==> src/rtl/rtu_rob_ctrl.sv <==
// Reorder-buffer head/tail controller for a 16-entry ROB.
// Allocates IIDs at the tail, retires in order from the head, and sequences
// a global flush (FLUSH then RECOVER) that resets the queue pointers.
// Protocol violations set a sticky error flag and are otherwise ignored.
//
// state   | meaning
// --------+-------------------------------------------------------------
// RUN     | normal allocate/retire; any entry_flush bit starts a flush
// FLUSH   | one cycle of rtu_global_flush; pointers and count clear
// RECOVER | one cycle of rename-map recovery; grants and head ptr blocked
module rtu_rob_ctrl #(
  parameter int DEPTH = 16
) (
  input  logic        clk,
  input  logic        rst_clk,
  input  logic        create_req,
  output logic        create_gnt,
  output logic [15:0] entry_create_vld,
  output logic [3:0]  create_iid,
  input  logic [15:0] entry_vld,
  input  logic [15:0] entry_retire,
  input  logic [15:0] entry_flush,
  output logic [15:0] head_iid_ptr,
  output logic        rtu_global_flush,
  output logic [4:0]  rob_cnt,
  output logic        rob_full,
  output logic        rob_empty,
  output logic        rob_err
);

  localparam int PTR_W = 4;

  typedef enum logic [1:0] {RUN, FLUSH, RECOVER} state_t;

  state_t           state;
  logic [PTR_W-1:0] head;
  logic [PTR_W-1:0] tail;
  logic [4:0]       cnt;

  logic        run;
  logic        any_flush;
  logic        retire;
  logic        err_evt;
  logic [15:0] head_oh;
  logic [15:0] tail_oh;

  assign run       = (state == RUN);
  assign any_flush = |entry_flush;
  assign head_oh   = 16'd1 << head;
  assign tail_oh   = 16'd1 << tail;

  assign rob_cnt   = cnt;
  assign rob_full  = (cnt == 5'(DEPTH));
  assign rob_empty = (cnt == 5'd0);

  // Reset term keeps the grant quiet while the pointers are being forced.
  assign create_gnt       = create_req & ~rob_full & run & ~any_flush & ~rst_clk;
  assign entry_create_vld = create_gnt ? tail_oh : 16'd0;
  assign create_iid       = tail;

  // Head pointer is withheld whenever a flush is pending or in progress so
  // no wrong-path entry can retire.
  assign head_iid_ptr     = rst_clk ? 16'h0001 :
                            ((run & ~any_flush) ? head_oh : 16'd0);
  assign rtu_global_flush = (state == FLUSH);

  assign retire  = run & entry_retire[head];
  assign err_evt = (run & |(entry_retire & ~head_oh)) |
                   (run & |entry_retire & (cnt == 5'd0)) |
                   (create_gnt & entry_vld[tail]);

  // Pointer, count and flush sequencing; an erroneous cycle only sets rob_err.
  always_ff @(posedge clk or posedge rst_clk) begin
    if (rst_clk) begin
      state   <= RUN;
      head    <= '0;
      tail    <= '0;
      cnt     <= '0;
      rob_err <= 1'b0;
    end else if (err_evt) begin
      rob_err <= 1'b1;
    end else begin
      case (state)
        RUN: begin
          if (create_gnt) tail <= tail + 4'd1;
          if (retire)     head <= head + 4'd1;
          case ({create_gnt, retire})
            2'b10:   cnt <= cnt + 5'd1;
            2'b01:   cnt <= cnt - 5'd1;
            default: cnt <= cnt;
          endcase
          if (any_flush) state <= FLUSH;
        end
        FLUSH: begin
          head  <= '0;
          tail  <= '0;
          cnt   <= '0;
          state <= RECOVER;
        end
        RECOVER: state <= RUN;
        default: state <= RUN;
      endcase
    end
  end

endmodule

==> config.mk <==
export PLATFORM = asap7
export DESIGN_NAME = rtu_rob_ctrl
export DESIGN_NICKNAME = d
export VERILOG_FILES = /design/src/rtl/rtu_rob_ctrl.sv
export SDC_FILE = /design/constraint.sdc
export NUM_CORES = 1
export LEC_CHECK = 0
export ABC_AREA = 0
export BUFFER_PORTS_ARGS = -buffer_cell BUFx2_ASAP7_75t_R
export CAP_MARGIN = 20
export CORE_UTILIZATION = 30
export CORNER = BC
export CTS_CLUSTER_DIAMETER = 8
export DETAILED_ROUTE_END_ITERATION = 8
export GPL_ROUTABILITY_DRIVEN = 0
export GPL_TIMING_DRIVEN = 0
export PLACE_DENSITY = 0.58
export SETUP_SLACK_MARGIN = 40.0
export SLEW_MARGIN = 10
export SYNTH_ARGS = -nofsm -noshare
export SYNTH_HDL_FRONTEND = slang
export SYNTH_SLANG_ARGS = --single-unit
==> constraint.sdc <==
# times in ps, capacitances in fF
create_clock -name clk -period 410 [get_ports clk]
set_input_delay 82 -clock clk [delete_from_list [all_inputs] [get_ports clk]]
set_output_delay 82 -clock clk [all_outputs]
set_load 3 [all_outputs]
==> results_tabular.tex, run 1 <==
\begin{tabular}{lr}
\hline
Metric & Value \\
\hline
\multicolumn{2}{l}{\textbf{Worst setup path}} \\
Setup slack of the most critical reg-to-reg path & 73 ps \\
Signal arrival time at the worst endpoint & 275 ps \\
CP delay by family, top & simple AND/OR/NAND/NOR gates \\
Worst setup path class & reg2out \\
Peak fanout along the critical path & 9 \\
Most repeated library cell on the critical path & AND3x1\_ASAP7\_75t\_R \\
Max stage delay cell, worst path & OR5x2\_ASAP7\_75t\_R \\
Endpoint type of the worst setup path & primary output \\
Capture point of the worst reg-to-reg path & rob\_cnt[4]\$\_DFFE\_PP0P\_ \\
Ordered list of cells on the worst path & BUFx6f -> NAND2x2 -> OR5x1 -> OR5x2 -> NOR2x2 -> AND3x1 -> AND3x1 -> BUFx2 \\
Bufs and invs on worst path & 2 \\
Critical R2R Launch & state[0]\$\_DFFE\_PP0P\_ \\
Number of cell instances on the worst register-to-register path & 12 \\
Maximum cell stage delay along the critical path & 48 ps \\
WP data required & 328 ps \\
Startpoint type of the worst setup path & register \\
\multicolumn{2}{l}{\textbf{Timing}} \\
Unrepaired setup endpoints after global routing & false \\
Worst slew margin & 65.2\% \\
Worst slew pin tran & 111 ps \\
Setup violations, final & 0 \\
Sum Neg Setup Slack & 0 ps \\
Minimum clock period & 357 ps \\
Post-route fraction of the period consumed by the critical path & 87.2\% \\
Slew Limit Fails & 0 \\
Peak clock frequency supported by timing & 2800 MHz \\
Worst clock skew & 2.64 ps \\
Count of final hold-check violations & 0 \\
Worst hold margin & 37.7 ps \\
\multicolumn{2}{l}{\textbf{Route}} \\
M3 Routed Length & 390 um \\
Routed WL per cell & 1.85 um \\
M4 WL & 71 um \\
\# DRC & 0 \\
Pre-Repair DR Iteration Count & 3 \\
Vias & 2934 \\
Routed M2 length & 318 um \\
Count of nets left with antenna violations after detail routing & 0 \\
Wire length after detailed routing & 843 um \\
Drt initial violations & 41 \\
Number of vias per cell & 6.43 \\
\multicolumn{2}{l}{\textbf{CTS}} \\
Number of clock sinks & 16 \\
TritonCTS Buffers & 3 \\
Buffer type at the clock tree root & BUFx2\_ASAP7\_75t\_R \\
Post-cts gate resize count & 0 \\
Setup Fix Bufs, Post-CTS & 0 \\
Source-to-sink clock delay at the later pin of the worst-skew pair & 32 ps \\
Worst-case clock buffer depth & 2 \\
Level count of the clock H-tree & 1 \\
Number of buffers inserted for hold repair after clock tree synthesis & 0 \\
Clock-pin slew on the worst setup and hold paths & 21 ps \\
TritonCTS clock tree & done \\
\multicolumn{2}{l}{\textbf{Layout}} \\
Fraction of layout instances using a drive strength above 1 & 46.4\% \\
Final layout net count & 439 \\
Area Growth Syn to Fin & 33.9\% \\
Antenna diode count & 0 \\
Most common cell after layout, fill and taps aside & BUFx2\_ASAP7\_75t\_R \\
Filler Cell Count & 532 \\
Commonest cells after routing, fill and taps aside & BUFx2\_ASAP7\_75t\_R (109), INVx1\_ASAP7\_75t\_R (38), AND3x1\_ASAP7\_75t\_R (35) \\
\multicolumn{2}{l}{\textbf{Hold path}} \\
Startpoint of the worst hold path & rob\_err\$\_DFFE\_PP0P\_ \\
Worst hold stages & 1 \\
Class of the tightest hold or removal check & reg2reg \\
Endpoint of the worst hold path & rob\_err\$\_DFFE\_PP0P\_ \\
\multicolumn{2}{l}{\textbf{Synth}} \\
Area of the mapped netlist & 29.4 um2 \\
Synth Instances & 270 \\
Fraction of synthesized cell area taken by the top area cell type & 20.6\% \\
Cell type with the highest aggregate area in the netlist & DFFASRHQNx1\_ASAP7\_75t\_R \\
Number of library cell types mapped by synthesis & 37 \\
Leading post-synthesis cells by cell area & DFFASRHQNx1\_ASAP7\_75t\_R (21\%), AND3x1\_ASAP7\_75t\_R (10\%), AND2x2\_ASAP7\_75t\_R (7.4\%), INVx1\_ASAP7\_75t\_R (5.7\%), AO21x1\_ASAP7\_75t\_R (5.1\%) \\
Most common flop cell mapped by yosys & DFFASRHQNx1\_ASAP7\_75t\_R \\
Number of warnings printed during yosys synthesis & 1 \\
Mapped Avg Cell Area & 0.109 um2 \\
Yosys reg bits & 16 \\
Synth async-reset ratio & 100\% \\
Share of the yosys chip area belonging to registers & 20.6\% \\
\multicolumn{2}{l}{\textbf{Floorplan}} \\
Total core area & 95.5 um2 \\
Die width & 11.9 um \\
I/O pin count & 97 \\
Height of the die & 11.9 um \\
FP Rows & 36 \\
Full die area & 142 um2 \\
Initial core utilization & 30.8\% \\
\multicolumn{2}{l}{\textbf{Pwr}} \\
Pwr per Cell Area & 16500 nW/um2 \\
Highest ir drop seen on vdd & 4410 uV \\
Leak pwr & 23.2 nW \\
\multicolumn{2}{l}{\textbf{Flow run}} \\
Max-cap check violation count & 0 \\
\multicolumn{2}{l}{\textbf{Run status}} \\
Result of the run & finished clean \\
\multicolumn{2}{l}{\textbf{Global route}} \\
Number of global-route vias before repair & 2857 \\
Overflow left after global routing & 0 \\
Pin count of the biggest net entering global routing & 18 \\
All-Layer GR Usage & 7.15\% \\
Wire length of the first global-routing pass & 1320 um \\
\multicolumn{2}{l}{\textbf{Placement}} \\
HPWL after detailed placement & 687 um \\
Number of buffers added on ports & 96 \\
\hline
\end{tabular}
## cell usage after synthesis (2+ instances only)
cell / count
AND2x2_ASAP7_75t_R: 25
AND3x1_ASAP7_75t_R: 35
AND4x1_ASAP7_75t_R: 7
AND5x1_ASAP7_75t_R: 3
AO21x1_ASAP7_75t_R: 17
AO221x1_ASAP7_75t_R: 4
AO31x2_ASAP7_75t_R: 2
AO32x1_ASAP7_75t_R: 5
AOI21x1_ASAP7_75t_R: 3
BUFx2_ASAP7_75t_R: 10
BUFx3_ASAP7_75t_R: 2
BUFx6f_ASAP7_75t_R: 2
DFFASRHQNx1_ASAP7_75t_R: 16
FAx1_ASAP7_75t_R: 2
INVx1_ASAP7_75t_R: 38
NAND2x1_ASAP7_75t_R: 16
NAND2x2_ASAP7_75t_R: 2
NAND3x1_ASAP7_75t_R: 2
NOR2x1_ASAP7_75t_R: 8
OA211x2_ASAP7_75t_R: 10
OA21x2_ASAP7_75t_R: 10
OAI21x1_ASAP7_75t_R: 8
OR2x2_ASAP7_75t_R: 9
OR3x1_ASAP7_75t_R: 9
OR4x1_ASAP7_75t_R: 11
OR5x1_ASAP7_75t_R: 3
## power by group
part / switching [mW] / leakage (nW) / internal (mW)
clock network: 0.0181 / 0.130 / 0.0100
logic: 0.278 / 21.2 / 0.230
registers: 0.0267 / 1.81 / 0.0876
total: 0.323 / 23.2 / 0.327
## state kept, by name, summed over array words and instances, names as in the netlist
name        cells
state           2
create_iid      4
head            4
rob_err         1
rob_cnt         5
## through the flow
step                worst slack [ps]  cell area (um2)  instances  util [%]  power (mW)
floorplan                       78.8             30.0        285         -       0.547
global placement                55.0             39.1        453      41.0       0.622
detailed placement              53.1             39.1        453      41.0       0.625
global route                    43.7             39.4        456      41.2       0.679
CTS                             53.1             39.4        456      41.2       0.654
finish                          52.5             39.4        456      41.2       0.650
## area by class of cell
type	count	area, um2	share of cell area (%)
Multi-Input combinational cell	200	20.3	51.6
Timing Repair Buffer	96	7.00	17.8
Sequential cell	16	6.07	15.4
Tap cell	72	2.10	5.33
Inverter	38	1.66	4.22
Buffer	15	1.31	3.33
Tie cell	16	0.700	1.78
Clock buffer	3	0.219	0.556
## metal layers
metal	up-vias	track usage [%]	part of all wire [%]
M5	0	2.19	7.5
M2	1512	16.0	38
M1	1164	-	-
M7	-	0	0
M4	72	2.40	8.4
M6	0	0	0
M3	186	14.3	46
## worst max path at each step
stage	from	end	slack, ps	depth (start not counted)
3_3_place_gp	entry_flush[6]	rob_cnt[4]$_DFFE_PP0P_	55	11
2_1_floorplan	entry_flush[6]	rob_cnt[4]$_DFFE_PP0P_	79	10
6_report	state[0]$_DFFE_PP0P_	entry_create_vld[8]	53	8
5_1_grt	state[0]$_DFFE_PP0P_	entry_create_vld[8]	44	8
3_5_place_dp	entry_flush[6]	rob_cnt[4]$_DFFE_PP0P_	53	11
4_1_cts	state[0]$_DFFE_PP0P_	entry_create_vld[8]	53	8
## logic make-up after synthesis
family / count (synthesis) / share of synthesized area (%)
flip-flops: 16 / 20.6
XOR/XNOR: 2 / 1.14
AND/OR/NAND/NOR: 133 / 42.4
buffers and inverters: 53 / 10.1
other: 1 / 0.149
AO/OA/AOI/OAI: 63 / 24.2
adder cells (fa/ha/maj): 2 / 1.39
## worst reg2reg max path: stages, from the launching register on
cell and delay [ps]:
DFFASRHQNx1_ASAP7_75t_R 44, BUFx6f_ASAP7_75t_R 18, NAND2x2_ASAP7_75t_R 10, OR5x1_ASAP7_75t_R 37, OR5x2_ASAP7_75t_R 48, OA211x2_ASAP7_75t_R 32
NAND2x2_ASAP7_75t_R 14, FAx1_ASAP7_75t_R 28, INVx1_ASAP7_75t_R 11, AND5x1_ASAP7_75t_R 30, AO21x1_ASAP7_75t_R 17, AO21x1_ASAP7_75t_R 15
AND3x2_ASAP7_75t_R 20
Note: power is estimated with default switching activity, not from simulation.
==> run 2: changes to the inputs <==
--- a/config.mk
+++ b/config.mk
@@ -14,7 +14,7 @@
 export DETAILED_ROUTE_END_ITERATION = 8
 export GPL_ROUTABILITY_DRIVEN = 0
 export GPL_TIMING_DRIVEN = 0
-export PLACE_DENSITY = 0.58
+export PLACE_DENSITY = 0.6
 export SETUP_SLACK_MARGIN = 40.0
 export SLEW_MARGIN = 10
 export SYNTH_ARGS = -nofsm -noshare
==> constraint.sdc (replaced) <==
# times in ps, capacitances in fF
create_clock -name clk -period 323 [get_ports clk]
set_input_delay 64.6 -clock clk [delete_from_list [all_inputs] [get_ports clk]]
set_output_delay 64.6 -clock clk [all_outputs]
set_load 3 [all_outputs]
==> results_tabular.tex, run 2 (synthesis gave the netlist of run 1 again) <==
\begin{tabular}{lr}
\hline
Metric & Value \\
\hline
\multicolumn{2}{l}{\textbf{Timing}} \\
Sum Neg Setup Slack & 0 ps \\
Slew Limit Fails & 0 \\
Post-route fraction of the period consumed by the critical path & 97.2\% \\
Worst slew pin tran & 109 ps \\
Final worst setup slack & 8.96 ps \\
Worst slew margin & 65.9\% \\
Count of final hold-check violations & 0 \\
Worst clock skew & 2.52 ps \\
Setup violations, final & 0 \\
Peak clock frequency supported by timing & 3180 MHz \\
Unrepaired setup endpoints after global routing & true \\
Minimum clock period & 314 ps \\
\multicolumn{2}{l}{\textbf{Worst setup path}} \\
Endpoint type of the worst setup path & primary output \\
Critical R2R Launch & state[0]\$\_DFFE\_PP0P\_ \\
Peak fanout along the critical path & 7 \\
Worst setup path class & reg2out \\
Signal arrival time at the worst endpoint & 249 ps \\
Startpoint type of the worst setup path & register \\
Origin of the worst setup path & state[0]\$\_DFFE\_PP0P\_ \\
WP data required & 258 ps \\
\multicolumn{2}{l}{\textbf{Flow run}} \\
Max-cap check violation count & 0 \\
\multicolumn{2}{l}{\textbf{Global route}} \\
Number of global-route vias before repair & 2891 \\
All-Layer GR Usage & 7.28\% \\
Wire length of the first global-routing pass & 1340 um \\
Pin count of the biggest net entering global routing & 18 \\
Overflow left after global routing & 0 \\
\multicolumn{2}{l}{\textbf{Route}} \\
Routed M2 length & 326 um \\
Wire length after detailed routing & 858 um \\
Count of nets left with antenna violations after detail routing & 0 \\
\# DRC & 0 \\
Drt initial violations & 67 \\
M3 Routed Length & 390 um \\
Pre-Repair DR Iteration Count & 4 \\
Number of vias per cell & 6.46 \\
Routed WL per cell & 1.84 um \\
Vias & 3015 \\
M4 WL & 85 um \\
\multicolumn{2}{l}{\textbf{Floorplan}} \\
I/O pin count & 97 \\
FP Rows & 36 \\
Initial core utilization & 30.8\% \\
Height of the die & 11.9 um \\
Full die area & 142 um2 \\
Total core area & 95.5 um2 \\
Die width & 11.9 um \\
\multicolumn{2}{l}{\textbf{Layout}} \\
Core Util, Final & 43.8\% \\
Final layout net count & 450 \\
Post-route insts no fill & 467 \\
Area Growth Syn to Fin & 42.4\% \\
Sequential cell area & 6.07 um2 \\
Fraction of layout instances using a drive strength above 1 & 50.6\% \\
Most common cell after layout, fill and taps aside & BUFx2\_ASAP7\_75t\_R \\
Commonest cells after routing, fill and taps aside & BUFx2\_ASAP7\_75t\_R (91), INVx1\_ASAP7\_75t\_R (34), AND3x1\_ASAP7\_75t\_R (33) \\
Antenna diode count & 0 \\
Filler Cell Count & 525 \\
Multi-input gate area in the final layout & 21.0 um2 \\
Max FFs per register & 5 \\
\multicolumn{2}{l}{\textbf{Run status}} \\
Result of the run & finished clean \\
\multicolumn{2}{l}{\textbf{Pwr}} \\
Highest ir drop seen on vdd & 4640 uV \\
Total power & 0.865 mW \\
Pwr per Cell Area & 20700 nW/um2 \\
Leak pwr & 26.6 nW \\
\multicolumn{2}{l}{\textbf{CTS}} \\
Number of clock sinks & 16 \\
Level count of the clock H-tree & 1 \\
TritonCTS Buffers & 3 \\
TritonCTS clock tree & done \\
Source-to-sink clock delay at the later pin of the worst-skew pair & 32 ps \\
Clock-pin slew on the worst setup and hold paths & 20 ps \\
Worst-case clock buffer depth & 2 \\
Buffer type at the clock tree root & BUFx2\_ASAP7\_75t\_R \\
\multicolumn{2}{l}{\textbf{Placement}} \\
HPWL after detailed placement & 694 um \\
Number of buffers added on ports & 96 \\
Place WS & -14.3 ps \\
Number of cells in the design after placement & 453 \\
\multicolumn{2}{l}{\textbf{Hold path}} \\
Startpoint of the worst hold path & rob\_err\$\_DFFE\_PP0P\_ \\
Class of the tightest hold or removal check & reg2reg \\
\hline
\end{tabular}
## run 2: area by class of cell
class / count / share of cell area (%)
tie: 16 / 1.67
clock buffer: 3 / 0.523
buffer: 15 / 3.17
tap: 72 / 5.02
multi-input combinational: 200 / 50.1
inverter: 38 / 4.11
sequential: 16 / 14.5
timing repair buffer: 107 / 20.9
## run 2: final timing paths
check,cells past startpoint,to,slack [ps]
hold / removal,1,rob_err$_DFFE_PP0P_,38
hold reg to reg,1,rob_err$_DFFE_PP0P_,38
setup reg to reg,12,rob_cnt[4]$_DFFE_PP0P_,14
min in group asynchronous,2,rob_cnt[3]$_DFFE_PP0P_,59
setup / recovery,8,entry_create_vld[0],9
max in group asynchronous,2,rob_cnt[4]$_DFFE_PP0P_,245
## run 2: critical path, cell delays in order (launching register included)
cell and delay [ps]:
DFFASRHQNx1_ASAP7_75t_R 45, BUFx6f_ASAP7_75t_R 15, NAND2x2_ASAP7_75t_R 6, OR5x1_ASAP7_75t_R 32, OR5x2_ASAP7_75t_R 41, NOR2x2_ASAP7_75t_R 17, AND3x4_ASAP7_75t_R 25, AND3x1_ASAP7_75t_R 19
BUFx3_ASAP7_75t_R 15
## run 2: routing by layer
metal / GRT usage (%) / share of wire [%] / up-vias
M6: 0 / 0 / 0
M7: 0 / 0 / -
M5: 1.95 / 6.4 / 0
M1: - / - / 1186
M2: 16.8 / 38 / 1579
M4: 2.63 / 9.9 / 58
M3: 14.1 / 45 / 192
## run 2: per-stage QoR
stage	cell area, um2	hold slack [ps]
after detailed placement	39.1	37.5
after floorplan	30.0	35.9
after global placement	39.1	37.6
final	41.8	38.0
after CTS	41.2	38.1
after global routing	41.8	39.1
## run 2: report_power, final
| group | internal, mW | switching [mW] |
|---|---|---|
| registers | 0.111 | 0.0282 |
| logic | 0.318 | 0.372 |
| clock network | 0.0127 | 0.0230 |
| total | 0.442 | 0.423 |
## run 2: what timing repair did
| item | CTS | global route |
|---|---|---|
| setup buffers | 7 | 4 |
| gates resized for setup | 34 | 10 |
| hold buffers | 0 | 0 |
| endpoints found under the setup margin | 37 | 39 |
| pin swaps | 8 | 7 |
==> run 3: changes to the inputs <==
--- a/config.mk
+++ b/config.mk
@@ -14,7 +14,7 @@
 export DETAILED_ROUTE_END_ITERATION = 8
 export GPL_ROUTABILITY_DRIVEN = 0
 export GPL_TIMING_DRIVEN = 0
-export PLACE_DENSITY = 0.6
+export PLACE_DENSITY = 0.55
 export SETUP_SLACK_MARGIN = 40.0
 export SLEW_MARGIN = 10
 export SYNTH_ARGS = -nofsm -noshare
==> results_tabular.tex, run 3 (synthesis gave the netlist of run 1 again) <==
\begin{tabular}{lr}
\hline
Metric & Value \\
\hline
\multicolumn{2}{l}{\textbf{Layout}} \\
Most common cell after layout, fill and taps aside & BUFx2\_ASAP7\_75t\_R \\
Area Growth Syn to Fin & 42.5\% \\
Final layout net count & 449 \\
Post-route insts no fill & 467 \\
Multi-input gate area in the final layout & 20.9 um2 \\
Fraction of layout instances using a drive strength above 1 & 50.1\% \\
Filler Cell Count & 536 \\
Commonest cells after routing, fill and taps aside & BUFx2\_ASAP7\_75t\_R (92), INVx1\_ASAP7\_75t\_R (35), AND3x1\_ASAP7\_75t\_R (33) \\
Max FFs per register & 5 \\
Sequential cell area & 6.07 um2 \\
Antenna diode count & 0 \\
\multicolumn{2}{l}{\textbf{Hold path}} \\
Class of the tightest hold or removal check & reg2reg \\
Endpoint of the worst hold path & rob\_err\$\_DFFE\_PP0P\_ \\
Startpoint of the worst hold path & rob\_err\$\_DFFE\_PP0P\_ \\
Worst hold stages & 1 \\
\multicolumn{2}{l}{\textbf{CTS}} \\
Worst-case clock buffer depth & 2 \\
TritonCTS Buffers & 3 \\
Number of clock sinks & 16 \\
Buffer type at the clock tree root & BUFx2\_ASAP7\_75t\_R \\
Clock-pin slew on the worst setup and hold paths & 22 ps \\
Source-to-sink clock delay at the later pin of the worst-skew pair & 33 ps \\
Level count of the clock H-tree & 1 \\
Number of buffers inserted for hold repair after clock tree synthesis & 0 \\
TritonCTS clock tree & done \\
\multicolumn{2}{l}{\textbf{Route}} \\
Routed WL per cell & 1.86 um \\
\# DRC & 0 \\
Count of nets left with antenna violations after detail routing & 0 \\
Number of vias per cell & 6.38 \\
Drt initial violations & 70 \\
Wire length after detailed routing & 870 um \\
Vias & 2981 \\
Pre-Repair DR Iteration Count & 4 \\
\multicolumn{2}{l}{\textbf{Global route}} \\
Number of global-route vias before repair & 2844 \\
Wire length of the first global-routing pass & 1340 um \\
Overflow left after global routing & 0 \\
All-Layer GR Usage & 7.35\% \\
Pin count of the biggest net entering global routing & 18 \\
\multicolumn{2}{l}{\textbf{Timing}} \\
Unrepaired setup endpoints after global routing & true \\
Worst clock skew & 2.96 ps \\
Minimum clock period & 314 ps \\
Worst hold margin & 38.3 ps \\
Slew Limit Fails & 0 \\
Setup violations, final & 0 \\
Post-route fraction of the period consumed by the critical path & 97.2\% \\
Worst slew pin tran & 108 ps \\
Peak clock frequency supported by timing & 3180 MHz \\
Sum Neg Setup Slack & 0 ps \\
Worst slew margin & 66.4\% \\
Count of final hold-check violations & 0 \\
Final worst setup slack & 9.02 ps \\
\multicolumn{2}{l}{\textbf{Worst setup path}} \\
Worst setup path class & reg2out \\
Signal arrival time at the worst endpoint & 249 ps \\
Setup slack of the most critical reg-to-reg path & 12 ps \\
WP data required & 258 ps \\
Peak fanout along the critical path & 7 \\
Capture point of the worst reg-to-reg path & rob\_cnt[3]\$\_DFFE\_PP0P\_ \\
Endpoint type of the worst setup path & primary output \\
Maximum cell stage delay along the critical path & 45 ps \\
Origin of the worst setup path & state[0]\$\_DFFE\_PP0P\_ \\
Ordered list of cells on the worst path & BUFx6f -> NAND2x2 -> OR5x1 -> OR5x2 -> NOR2x2 -> AND3x4 -> AND3x1 -> BUFx3 \\
Startpoint type of the worst setup path & register \\
Number of cell instances on the worst register-to-register path & 11 \\
Max stage delay cell, worst path & DFFASRHQNx1\_ASAP7\_75t\_R \\
Critical R2R Launch & state[0]\$\_DFFE\_PP0P\_ \\
\multicolumn{2}{l}{\textbf{Floorplan}} \\
Full die area & 142 um2 \\
Total core area & 95.5 um2 \\
Initial core utilization & 30.8\% \\
Die width & 11.9 um \\
Height of the die & 11.9 um \\
I/O pin count & 97 \\
FP Rows & 36 \\
\multicolumn{2}{l}{\textbf{Pwr}} \\
Highest ir drop seen on vdd & 5180 uV \\
Leak pwr & 26.6 nW \\
Pwr per Cell Area & 20900 nW/um2 \\
\multicolumn{2}{l}{\textbf{Placement}} \\
Number of buffers added on ports & 96 \\
HPWL after detailed placement & 700 um \\
Number of cells in the design after placement & 453 \\
Place WS & -15.1 ps \\
\multicolumn{2}{l}{\textbf{Flow run}} \\
Max-cap check violation count & 0 \\
\multicolumn{2}{l}{\textbf{Run status}} \\
Result of the run & finished clean \\
\hline
\end{tabular}
## run 3: worst max-delay path by stage
| stage | slack [ps] | end | cells past startpoint |
|---|---|---|---|
| floorplan | 11 | rob_cnt[4]$_DFFE_PP0P_ | 12 |
| global placement | -13 | rob_cnt[4]$_DFFE_PP0P_ | 11 |
| detailed placement | -15 | rob_cnt[3]$_DFFE_PP0P_ | 10 |
| CTS | 6 | entry_create_vld[8] | 8 |
| global route | 1 | entry_create_vld[8] | 8 |
| finish | 9 | entry_create_vld[8] | 8 |
## run 3: power breakdown
group	switching, mW	total (mW)	internal [mW]
clock network	0.0246	0.0511	0.0265
registers	0.0308	0.142	0.111
logic	0.369	0.683	0.314
total	0.424	0.876	0.452
## run 3: repair_timing
item | 4_1_cts | 5_1_grt
endpoints found under the hold margin | 0 | 0
endpoints found under the setup margin | 38 | 39
pin swaps | 11 | 4
gates resized for setup | 33 | 8
setup buffers | 8 | 2
## run 3: through the flow
stage          util [%]  cell area [um2]  total power [mW]
5_1_grt            43.8             41.9             0.913
4_1_cts            43.4             41.4             0.873
6_report           43.8             41.9             0.876
2_1_floorplan         -             30.0             0.694
3_3_place_gp       41.0             39.1             0.791
3_5_place_dp       41.0             39.1             0.793
## run 3: final cells by class
type,count,area share (%)
multi-input cells,200,49.9
repair buffers,106,20.7
flip-flops and latches,16,14.5
plain buffers,15,3.17
well taps,72,5.01
inverters,38,4.07
tie cells,16,1.67
clock buffers,4,0.940
## run 3: critical path, delay by kind of cell (launching register included)
kind / cells / cell delay (ps)
DFF: 1 / 45
buffers and inverters: 2 / 30
and+or+nand+nor: 6 / 138
## run 3: metal layers
layer | global-route usage, % | part of all wire (%) | wire [um] | up-vias
M1 | - | - | - | 1185
M2 | 17.2 | 37 | 326 | 1533
M3 | 14.0 | 45 | 390 | 206
M4 | 2.49 | 11 | 97 | 57
M5 | 2.28 | 6.4 | 56 | 0
M6 | 0 | 0 | 0 | 0
M7 | 0 | 0 | 0 | -
